File: src/rtl/arith_op_sequencer.sv
// Operand/operation sequencer for the float/fixed adder-multiplier units.
// Captures operands, launches an op, waits LAT settle cycles and registers the chosen unit's result.
module arith_op_sequencer #(
   parameter int WIDTH = 16,
   parameter int LAT   = 0
) (
   input  logic               clk,
   input  logic               rst,
   input  logic [WIDTH-1:0]   in_data,
   input  logic               in_valid,
   output logic               in_ready,
   input  logic [1:0]         op_in,
   input  logic               op_valid,
   input  logic               chain,
   output logic [WIDTH-1:0]   opa,
   output logic [WIDTH-1:0]   opb,
   output logic [1:0]         op_sel,
   input  logic [4*WIDTH-1:0] res_in,
   input  logic [15:0]        flag_in,
   output logic [WIDTH-1:0]   result,
   output logic [3:0]         flags,
   output logic [3:0]         sticky,
   input  logic               sticky_clr,
   output logic               res_valid,
   output logic               busy,
   output logic [2:0]         state
);

   typedef enum logic [2:0] {
      S_WAIT_A = 3'd0,
      S_WAIT_B = 3'd1,
      S_ARMED  = 3'd2,
      S_EXEC   = 3'd3,
      S_DONE   = 3'd4
   } state_t;

   localparam logic [3:0] LAT_CNT = 4'(LAT);

   state_t           r_state;
   logic [3:0]       r_cnt;
   logic [WIDTH-1:0] r_opa;
   logic [WIDTH-1:0] r_opb;
   logic [1:0]       r_op_sel;
   logic [WIDTH-1:0] r_result;
   logic [3:0]       r_flags;
   logic [3:0]       r_sticky;
   logic             r_res_valid;

   state_t           w_state_nxt;
   logic [3:0]       w_cnt_nxt;
   logic [WIDTH-1:0] w_opa_nxt;
   logic [WIDTH-1:0] w_opb_nxt;
   logic [1:0]       w_op_sel_nxt;
   logic [WIDTH-1:0] w_result_nxt;
   logic [3:0]       w_flags_nxt;
   logic [3:0]       w_sticky_nxt;
   logic             w_res_valid_nxt;
   logic [WIDTH-1:0] w_res_sel;
   logic [3:0]       w_flag_sel;
   logic [3:0]       w_sticky_base;

   assign w_res_sel     = res_in[WIDTH*int'(r_op_sel) +: WIDTH];
   assign w_flag_sel    = flag_in[4*int'(r_op_sel) +: 4];
   assign w_sticky_base = sticky_clr ? 4'b0000 : r_sticky;

   always_comb begin
      // NOTE: every next-value gets a default before the case so no path leaves it unassigned (no latches).
      w_state_nxt     = r_state;
      w_cnt_nxt       = r_cnt;
      w_opa_nxt       = r_opa;
      w_opb_nxt       = r_opb;
      w_op_sel_nxt    = r_op_sel;
      w_result_nxt    = r_result;
      w_flags_nxt     = r_flags;
      w_sticky_nxt    = w_sticky_base;
      w_res_valid_nxt = 1'b0;

      case (r_state)
         S_WAIT_A: begin
            if (in_valid) begin
               w_opa_nxt   = in_data;
               w_state_nxt = S_WAIT_B;
            end
         end
         S_WAIT_B: begin
            if (in_valid) begin
               w_opb_nxt   = in_data;
               w_state_nxt = S_ARMED;
            end
         end
         S_ARMED: begin
            if (op_valid) begin
               w_op_sel_nxt = op_in;
               w_cnt_nxt    = LAT_CNT;
               w_state_nxt  = S_EXEC;
            end else if (in_valid) begin
               w_opb_nxt = in_data;
            end
         end
         S_EXEC: begin
            if (r_cnt != 4'd0) begin
               w_cnt_nxt = r_cnt - 4'd1;
            end else begin
               // A clear coinciding with capture still keeps the newly captured flags.
               w_result_nxt    = w_res_sel;
               w_flags_nxt     = w_flag_sel;
               w_sticky_nxt    = w_sticky_base | w_flag_sel;
               w_res_valid_nxt = 1'b1;
               w_state_nxt     = S_DONE;
            end
         end
         S_DONE: begin
            if (in_valid) begin
               if (chain) begin
                  w_opa_nxt   = r_result;
                  w_opb_nxt   = in_data;
                  w_state_nxt = S_ARMED;
               end else begin
                  w_opa_nxt   = in_data;
                  w_state_nxt = S_WAIT_B;
               end
            end else if (op_valid) begin
               w_op_sel_nxt = op_in;
               w_cnt_nxt    = LAT_CNT;
               w_state_nxt  = S_EXEC;
            end
         end
         default: w_state_nxt = S_WAIT_A;
      endcase
   end

   // NOTE: sequential state uses non-blocking assignments so all flops update from pre-edge values.
   always_ff @(posedge clk or posedge rst) begin
      if (rst) begin
         r_state     <= S_WAIT_A;
         r_cnt       <= 4'd0;
         r_opa       <= '0;
         r_opb       <= '0;
         r_op_sel    <= 2'd0;
         r_result    <= '0;
         r_flags     <= 4'd0;
         r_sticky    <= 4'd0;
         r_res_valid <= 1'b0;
      end else begin
         r_state     <= w_state_nxt;
         r_cnt       <= w_cnt_nxt;
         r_opa       <= w_opa_nxt;
         r_opb       <= w_opb_nxt;
         r_op_sel    <= w_op_sel_nxt;
         r_result    <= w_result_nxt;
         r_flags     <= w_flags_nxt;
         r_sticky    <= w_sticky_nxt;
         r_res_valid <= w_res_valid_nxt;
      end
   end

   assign in_ready  = (r_state != S_EXEC);
   assign busy      = (r_state == S_EXEC);
   assign state     = r_state;
   assign opa       = r_opa;
   assign opb       = r_opb;
   assign op_sel    = r_op_sel;
   assign result    = r_result;
   assign flags     = r_flags;
   assign sticky    = r_sticky;
   assign res_valid = r_res_valid;

endmodule

File: config.mk
export PLATFORM = ihp-sg13g2
export DESIGN_NAME = arith_op_sequencer
export DESIGN_NICKNAME = d
export VERILOG_FILES = /design/src/rtl/arith_op_sequencer.sv
export SDC_FILE = /design/constraint.sdc
export NUM_CORES = 1
export LEC_CHECK = 0
export BUFFER_PORTS_ARGS = -buffer_cell sg13g2_buf_2
export CELL_PAD_IN_SITES_DETAIL_PLACEMENT = 1
export CELL_PAD_IN_SITES_GLOBAL_PLACEMENT = 2
export CORE_ASPECT_RATIO = 1.1
export CORE_MARGIN = 24
export CORE_UTILIZATION = 35
export DETAILED_ROUTE_END_ITERATION = 8
export GPL_TIMING_DRIVEN = 0
export PLACE_DENSITY_LB_ADDON = 0.1
export SLEW_MARGIN = 15
export SYNTH_ARGS = -nofsm -noshare
export SYNTH_HDL_FRONTEND = slang
export SYNTH_SLANG_ARGS = --single-unit
File: constraint.sdc
create_clock -name clk -period 3.7 [get_ports clk]
set_input_delay 0.37 -clock clk [delete_from_list [all_inputs] [get_ports clk]]
set_output_delay 0.37 -clock clk [all_outputs]
set_load 0.02 [all_outputs]
==> run summary, run 1 <==
Setup-failing EPs final: 0
crit start category: flop
clk buf depth: 2
DP Wirelength: 14800 µm
Metal4 wire length: 207 µm
sequential area share after synthesis: 0.525
Worst R2R Setup Slack: 1.89 ns
fraction of layout cells with a size suffix above 1: 0.442
die width: 175 µm
io pins: 168
Final period util: 0.489
CTS resizes: 0
Critical path destination: opb[2]
number of port buffers: 167
Top FF cell, synth: dfrbpq_1
Pre-antenna DRT Iters: 4
Metal3 Usage GRT: 0.105
failing checks: max-fanout violations
worst reg2reg path endpoint: opb[2]
required time worst endpoint: 3.91 ns
gr busiest metal: Metal2
VDD IR max: 6.08 mV
Core Rows: 36
Metal4 Use GR: 0
wire length on Metal2: 10700 µm
worst clock skew: 0.00375 ns
RSZ-0062 raised after global routing: no
status: finished, violations left
GPL Wtd Cong: 0.590
Inserted Diodes: 0
die area: 32700 µm²
TNS Setup: 0 ns
worst slew pin tran: 0.457 ns
CTS tree: built
Yosys reg bits: 66
Routed Antenna Nets: 0
routed length per instance: 38.3 µm
Slew Viols, Final: 0
Clock Sinks: 66
Max Freq: 0.553 GHz
NumNets Final: 560
via count of the first global-routing pass: 2984
# DRC: 0
DRT iter0 DRCs: 112
clk root buf: buf_4
hold-fix buffers at CTS: 0
count of cell types in the netlist: 28
CTS Buf Count: 17
max-fanout violation count: 1
Tmin final: 1.81 ns
Post-Syn Area per Cell: 24.9 µm²
Setup CP Type: reg2reg
first-pass GRT wire length: 25500 µm
Vias: 2622
Max Cap Viol: 0
grt Metal2 use: 0.204
Overflow after GRT: 0
post-synthesis cell area: 6160 µm²
R2R cell count: 8
Gate Count Post-Synth: 247
Clock transition at path regs: 0.03 ns
Total Routed Length: 17900 µm
hold path startpoint: sticky_clr
Slew headroom: 0.818
GRT Total Usage: 0.0740
Initial Utilization: 0.359
die height: 187 µm
postcts setup bufs: 0
Crit path arrival time: 2.01 ns
latest clock arrival within the worst-skew pair: 0.32 ns
Post-Route Utilization: 0.484
Area Growth Syn to Fin: 34.9%
core area: 17200 µm²
final hold violation count: 0
H-tree Lvls: 4
initial antenna violation count: 0
Metal3 Wirelength: 7050 µm
Yosys warnings: 1
maximum fanout along the worst path: 8
Net Count, Synth: 351
Hold WC Path Type: in2reg
leakage: 577 nW
TAP cells: 0
via-per-instance ratio: 5.60
reg-to-reg critical path startpoint: state[1]
Critical Path Source: state[1]
endpoint class of the critical path: flop
pwr/cell area: 422 nW/µm²
largest net degree at the start of global routing: 17
## routing by layer
metal	up-vias	part of all wire
Metal1	1416	-
Metal2	1188	0.59
Metal3	18	0.39
Metal4	0	0.012
Metal5	-	0
## how the worst min path moves through the flow
| stage | slack [ns] | depth (start not counted) | endpoint |
|---|---|---|---|
| floorplan | 0.28 | 1 | r_cnt[3] |
| detailed placement | 0.29 | 2 | sticky[3] |
| global route | 0.21 | 2 | sticky[0] |
| finish | 0.22 | 2 | sticky[3] |
| CTS | 0.21 | 2 | sticky[3] |
| global placement | 0.28 | 2 | sticky[0] |
## report_power, final
part | total [mW] | internal, mW | switching, mW
clock network | 0.558 | 0.336 | 0.221
logic | 1.40 | 0.749 | 0.648
registers | 1.55 | 1.42 | 0.126
## flip-flops by register name, indices dropped and copies added, names as in the netlist
name and cells:
flags 4, op_sel 2, opb 16, opa 16, sticky 4, state 3, r_cnt 4, res_valid 1
result 16
## final cells by class
class | instances | area (µm²)
Sequential cell | 66 | 3230
Clock inverter | 14 | 76.2
Fill cell | 1128 | 8870
Clock buffer | 17 | 392
Buffer | 17 | 258
Inverter | 14 | 76.2
Multi-Input combinational cell | 150 | 2590
Timing Repair Buffer | 190 | 1680
## critical path: stages (launching register included)
cell,delay (ns)
dfrbpq_1,0.25
buf_16,0.11
buf_1,0.14
nor2b_2,0.20
nand3b_1,0.13
a21oi_2,0.24
buf_8,0.15
buf_1,0.26
mux2_1,0.23
## cells in the mapped netlist (2+ instances only)
| library cell | n | area (µm²) |
|---|---|---|
| dfrbpq_1 | 66 | 3230 |
| mux2_1 | 61 | 1110 |
| mux4_1 | 20 | 762 |
| o21ai_1 | 15 | 136 |
| inv_1 | 14 | 76.2 |
| buf_2 | 7 | 63.5 |
| nor2b_1 | 7 | 63.5 |
| mux2_2 | 6 | 120 |
| nand2_1 | 6 | 43.5 |
| a21oi_1 | 5 | 45.4 |
| nor2_1 | 5 | 36.3 |
| a22oi_1 | 4 | 43.4 |
| and2_1 | 4 | 36.3 |
| buf_4 | 4 | 58.1 |
| a21o_1 | 3 | 38.1 |
| buf_1 | 3 | 21.8 |
| nand3b_1 | 3 | 38.1 |
| buf_16 | 2 | 90.7 |
| nand3_1 | 2 | 18.1 |
| or4_1 | 2 | 29.0 |
## layout by cell type, fill, tap and decap left out
master    instances
a21o_1            3
a21oi_1           5
a21oi_2           1
a22oi_1           4
and2_1            4
and3_1            1
buf_1            26
buf_16            2
buf_2           174
buf_4             5
buf_8            17
dfrbpq_1         66
inv_1            28
mux2_1           61
mux2_2            6
mux4_1           20
nand2_1           6
nand2b_1          1
nand3_1           2
nand3b_1          3
nor2_1            5
nor2_2            1
nor2b_1           7
nor2b_2           1
nor3_1            1
o21ai_1          15
or2_1             1
or4_1             2
## logic make-up after synthesis
family | share of synthesized area
multiplexers | 0.323
buffers and inverters | 0.0542
AND/OR/NAND/NOR | 0.0533
flip-flops | 0.525
AO/OA/AOI/OAI | 0.0450
## stage by stage
step                cell area, µm²  setup WS, ns  power (mW)  std cells  hold WS [ns]
floorplan                     6160          1.97        2.45        247         0.277
global placement              7680          1.39        2.94        414         0.282
detailed placement            7840          1.87        2.99        437         0.286
CTS                           8310          1.86        3.56        468         0.214
global route                  8310          1.75        3.70        468         0.209
finish                        8310          1.89        3.51        468         0.223
Power figures use the tool's default switching activity.
==> run 2, diff against run 1 <==
--- a/config.mk
+++ b/config.mk
@@ -10,7 +10,7 @@
 export CELL_PAD_IN_SITES_GLOBAL_PLACEMENT = 2
 export CORE_ASPECT_RATIO = 1.1
 export CORE_MARGIN = 24
-export CORE_UTILIZATION = 35
+export CORE_UTILIZATION = 33
 export DETAILED_ROUTE_END_ITERATION = 8
 export GPL_TIMING_DRIVEN = 0
 export PLACE_DENSITY_LB_ADDON = 0.1
==> constraint.sdc (replaced) <==
create_clock -name clk -period 1.85 [get_ports clk]
set_input_delay 0.185 -clock clk [delete_from_list [all_inputs] [get_ports clk]]
set_output_delay 0.185 -clock clk [all_outputs]
set_load 0.02 [all_outputs]
==> run summary, run 2 (same netlist as run 1, synthesis figures left out) <==
sw frac: 0.269
Slew headroom: 0.807
grt Metal2 use: 0.188
RSZ-0062 raised after global routing: no
latest clock arrival within the worst-skew pair: 0.29 ns
Crit path arrival time: 1.87 ns
worst reg2reg path endpoint: opb[4]
Total Routed Length: 18000 µm
via count of the first global-routing pass: 3012
# DRC: 0
Slew Viols, Final: 0
worst clock skew: 0.00379 ns
maximum fanout along the worst path: 8
worst slew pin tran: 0.483 ns
Clock Sinks: 66
clock power share: 0.239
Setup-failing EPs final: 0
Vias: 2637
Routed Antenna Nets: 0
DRT iter0 DRCs: 130
Switching Power: 2.08 mW
Hold WC Path Type: in2reg
Comb power frac: 0.361
status: finished, violations left
sequential power share: 0.400
Post-Route Utilization: 0.477
Critical Path Source: state[1]
Tmin final: 1.70 ns
worst setup margin: 0.153 ns
gr busiest metal: Metal2
TNS Setup: 0 ns
internal power: 5.67 mW
most frequent cells in the layout: 176 x buf_2, 66 x dfrbpq_1, 61 x mux2_1
required time worst endpoint: 2.02 ns
Initial Utilization: 0.339
Placed Cells: 437
GRT Total Usage: 0.0715
CTS Buf Count: 17
number of port buffers: 167
Worst R2R Setup Slack: 0.15 ns
first-pass GRT wire length: 25400 µm
Critical path destination: opb[4]
pwr/cell area: 894 nW/µm²
die area: 34100 µm²
via-per-instance ratio: 5.63
reg-to-reg critical path startpoint: state[1]
worst hold slack: 0.0784 ns
NumNets Final: 560
commonest non-fill, non-tap cell in the layout: buf_2
core area: 18200 µm²
H-tree Lvls: 4
TAP cells: 0
crit start category: flop
Overflow after GRT: 0
pre-CTS setup slack: 0.00182 ns
Final Power: 7.75 mW
Inserted Diodes: 0
Metal4 Use GR: 0
Cell Count, Final, Fillers Out: 468
Setup CP Type: reg2reg
largest net degree at the start of global routing: 17
initial antenna violation count: 0
Metal3 Usage GRT: 0.107
failing checks: max-fanout violations
routed length per instance: 38.5 µm
Max Cap Viol: 0
Area Growth Syn to Fin: 40.8%
die width: 178 µm
Core Rows: 37
Max Freq: 0.589 GHz
Clock transition at path regs: 0.03 ns
design area: 8670 µm²
CTS tree: built
DP Wirelength: 14900 µm
Pre-antenna DRT Iters: 4
die height: 191 µm
final hold violation count: 0
io pins: 168
Post-DP Area: 7840 µm²
max-fanout violation count: 1
clk root buf: buf_8
R2R cell count: 8
endpoint class of the critical path: flop
Final period util: 0.917
VDD IR max: 6.52 mV
fraction of layout cells with a size suffix above 1: 0.447
leakage: 630 nW
GPL Wtd Cong: 0.550
postcts setup bufs: 0
clk buf depth: 2
## run 2: worst min path at each step
stage	startpoint	cells after the start	slack [ns]	to
after floorplan	sticky_clr	1	0.27	sticky[0]
after global placement	sticky[2]	2	0.28	sticky[2]
after detailed placement	sticky[1]	2	0.28	sticky[1]
after CTS	sticky_clr	2	0.06	sticky[1]
after global routing	in_data[6]	2	0.06	opb[6]
final	sticky_clr	2	0.08	sticky[1]
## run 2: metal layers
metal	wire length, µm	up-vias	share of wire
Metal1	-	1408	-
Metal2	10400	1224	0.58
Metal3	7580	5	0.42
Metal4	18	0	0.0010
Metal5	0	-	0
## run 2: power by group through the flow
stage               sequential, mW  combinational (mW)  clock [mW]
finish                        3.10                2.79        1.86
floorplan                     3.44                1.46           0
global placement              3.11                2.76           0
CTS                           3.11                2.87        1.89
detailed placement            3.12                2.85           0
global route                  3.17                3.01        1.95
## run 2: cell type report
type                       instances  area (µm²)
clock inverter                    14        76.2
inverter                          14        76.2
buffer                            17         258
fill                            1167        9520
multi-input combinational        150        2590
sequential                        66        3230
clock buffer                      17         749
timing repair buffer             190        1690
## run 2: critical path: stages, from the launching register on
cell and delay, ns:
dfrbpq_1 0.24, buf_16 0.11, buf_1 0.14, nor2b_2 0.19
nand3b_1 0.13, a21oi_2 0.25, buf_8 0.15, buf_2 0.17
mux2_1 0.20
## run 2: repair_timing
action                                  4_1_cts  5_1_grt
hold buffers                                  0        0
endpoints found under the setup margin        0       13
gates resized for setup                       0        2
==> run 3, diff against run 2 <==
--- a/config.mk
+++ b/config.mk
@@ -9,7 +9,7 @@
 export CELL_PAD_IN_SITES_DETAIL_PLACEMENT = 1
 export CELL_PAD_IN_SITES_GLOBAL_PLACEMENT = 2
 export CORE_ASPECT_RATIO = 1.1
-export CORE_MARGIN = 24
+export CORE_MARGIN = 35
 export CORE_UTILIZATION = 33
 export DETAILED_ROUTE_END_ITERATION = 8
 export GPL_TIMING_DRIVEN = 0
==> run summary, run 3 (same netlist as run 1, synthesis figures left out) <==
status: finished, violations left
failing checks: max-fanout violations
first-pass GRT wire length: 26900 µm
Final Power: 7.79 mW
die height: 213 µm
Hold WC Path Type: in2reg
critical path cell sequence: buf_16, buf_1, nor2b_2, nand3b_1, a21oi_2, buf_8, buf_1, mux2_1
crit start category: flop
leakage: 620 nW
NumNets Final: 560
slowest CP cell: dfrbpq_1
Vias: 2667
Clock Sinks: 66
# DRC: 0
clock power share: 0.238
Metal4 wire length: 124 µm
Overflow after GRT: 0
endpoint class of the critical path: flop
Crit path arrival time: 1.85 ns
Final period util: 0.903
Max Freq: 0.599 GHz
pre-CTS setup slack: -0.0283 ns
RSZ-0062 raised after global routing: no
GPL Wtd Cong: 0.576
Area Growth Syn to Fin: 40.7%
Comb power frac: 0.365
clk root buf: buf_8
Slew Viols, Final: 0
initial antenna violation count: 0
Setup CP Type: reg2reg
worst slew pin tran: 0.441 ns
design area: 8670 µm²
routed length per instance: 42.3 µm
core area: 18200 µm²
hold path startpoint: sticky_clr
H-tree Lvls: 4
via count of the first global-routing pass: 2995
Inserted Diodes: 0
Switching Power: 2.12 mW
Clock transition at path regs: 0.03 ns
clk buf depth: 2
final hold violation count: 0
die width: 200 µm
die area: 42700 µm²
Core Rows: 37
Post-DP Area: 7840 µm²
worst clock skew: 0.0113 ns
Critical Path Source: state[1]
pwr/cell area: 898 nW/µm²
worst setup margin: 0.179 ns
VDD IR max: 7.91 mV
Setup-failing EPs final: 0
maximum fanout along the worst path: 8
Metal3 Wirelength: 8460 µm
reg-to-reg critical path startpoint: state[1]
max-fanout violation count: 1
number of port buffers: 167
Crit path buffers/inverters: 4
largest net degree at the start of global routing: 17
via-per-instance ratio: 5.70
most frequent cells in the layout: 174 x buf_2, 66 x dfrbpq_1, 61 x mux2_1
most used cell, CP: buf_1
fraction of layout cells with a size suffix above 1: 0.442
DRT iter0 DRCs: 153
Pre-antenna DRT Iters: 4
Top Family by Delay on Critical Path: buffers and inverters
CTS Buf Count: 17
latest clock arrival within the worst-skew pair: 0.30 ns
CP max stage delay: 0.25 ns
DP Wirelength: 16800 µm
Total Routed Length: 19800 µm
commonest non-fill, non-tap cell in the layout: buf_2
internal power: 5.67 mW
GRT Total Usage: 0.0614
Tmin final: 1.67 ns
Initial Utilization: 0.339
io pins: 168
CTS tree: built
Max Cap Viol: 0
Slew headroom: 0.824
sw frac: 0.272
wire length on Metal2: 11200 µm
sequential power share: 0.397
TAP cells: 0
Routed Antenna Nets: 0
required time worst endpoint: 2.03 ns
[run 3: cell count changes in the layout (fill, tap and decap cells not counted)]
cell / previous run / this run
buf_1: 24 / 26
buf_2: 176 / 174
[run 3: power groups by stage]
| stage | Clock (mW) | Combinational [mW] | Sequential (mW) |
|---|---|---|---|
| 2_1_floorplan | 0 | 1.46 | 3.44 |
| 3_3_place_gp | 0 | 2.84 | 3.10 |
| 3_5_place_dp | 0 | 2.91 | 3.11 |
| 4_1_cts | 1.89 | 2.92 | 3.11 |
| 5_1_grt | 1.95 | 3.06 | 3.15 |
| 6_report | 1.85 | 2.84 | 3.09 |
[run 3: metal layers]
layer / up-vias / global-route usage / share of wire
Metal1: 1416 / - / -
Metal2: 1239 / 0.159 / 0.57
Metal3: 12 / 0.0929 / 0.43
Metal4: 0 / 0 / 0.0063
Metal5: - / 0 / 0
[run 3: cell type report]
type / instances / area [µm²]
sequential: 66 / 3230
fill: 1203 / 9520
clock inverter: 14 / 76.2
timing repair buffer: 190 / 1680
multi-input combinational: 150 / 2590
clock buffer: 17 / 749
buffer: 17 / 258
inverter: 14 / 76.2
[run 3: repair_timing]
item                       in CTS  in global routing
hold buffers                    0                  0
setup endpoints to repair       3                  0
resized for setup               0                  0
setup buffers                   1                  0
[run 3: path summary, 6_finish.rpt]
path | end | slack (ns) | cells after the start
worst max-delay path | opb[0] | 0.18 | 8
worst min-delay path | sticky[3] | 0.07 | 2
worst max register to register | opb[0] | 0.18 | 8
worst min register to register | sticky[3] | 0.29 | 2
max in group asynchronous | sticky[1] | 0.90 | 5
min in group asynchronous | r_cnt[0] | 0.35 | 3
[run 3: worst register-to-register path: stages (launching register included)]
cell and delay (ns):
dfrbpq_1 0.25, buf_16 0.11, buf_1 0.15, nor2b_2 0.20, nand3b_1 0.13, a21oi_2 0.13
buf_8 0.10, buf_1 0.25, mux2_1 0.23
[run 3: metrics by stage]
step	utilization	hold slack, ns	TNS [ns]	std cells
finish	0.477	0.0716	0	468
global route	0.477	0.0410	0	468
CTS	0.477	0.0571	0	468
detailed placement	0.431	0.287	-0.182	436
global placement	0.422	0.280	-16.97	414
floorplan	-	0.266	0	247
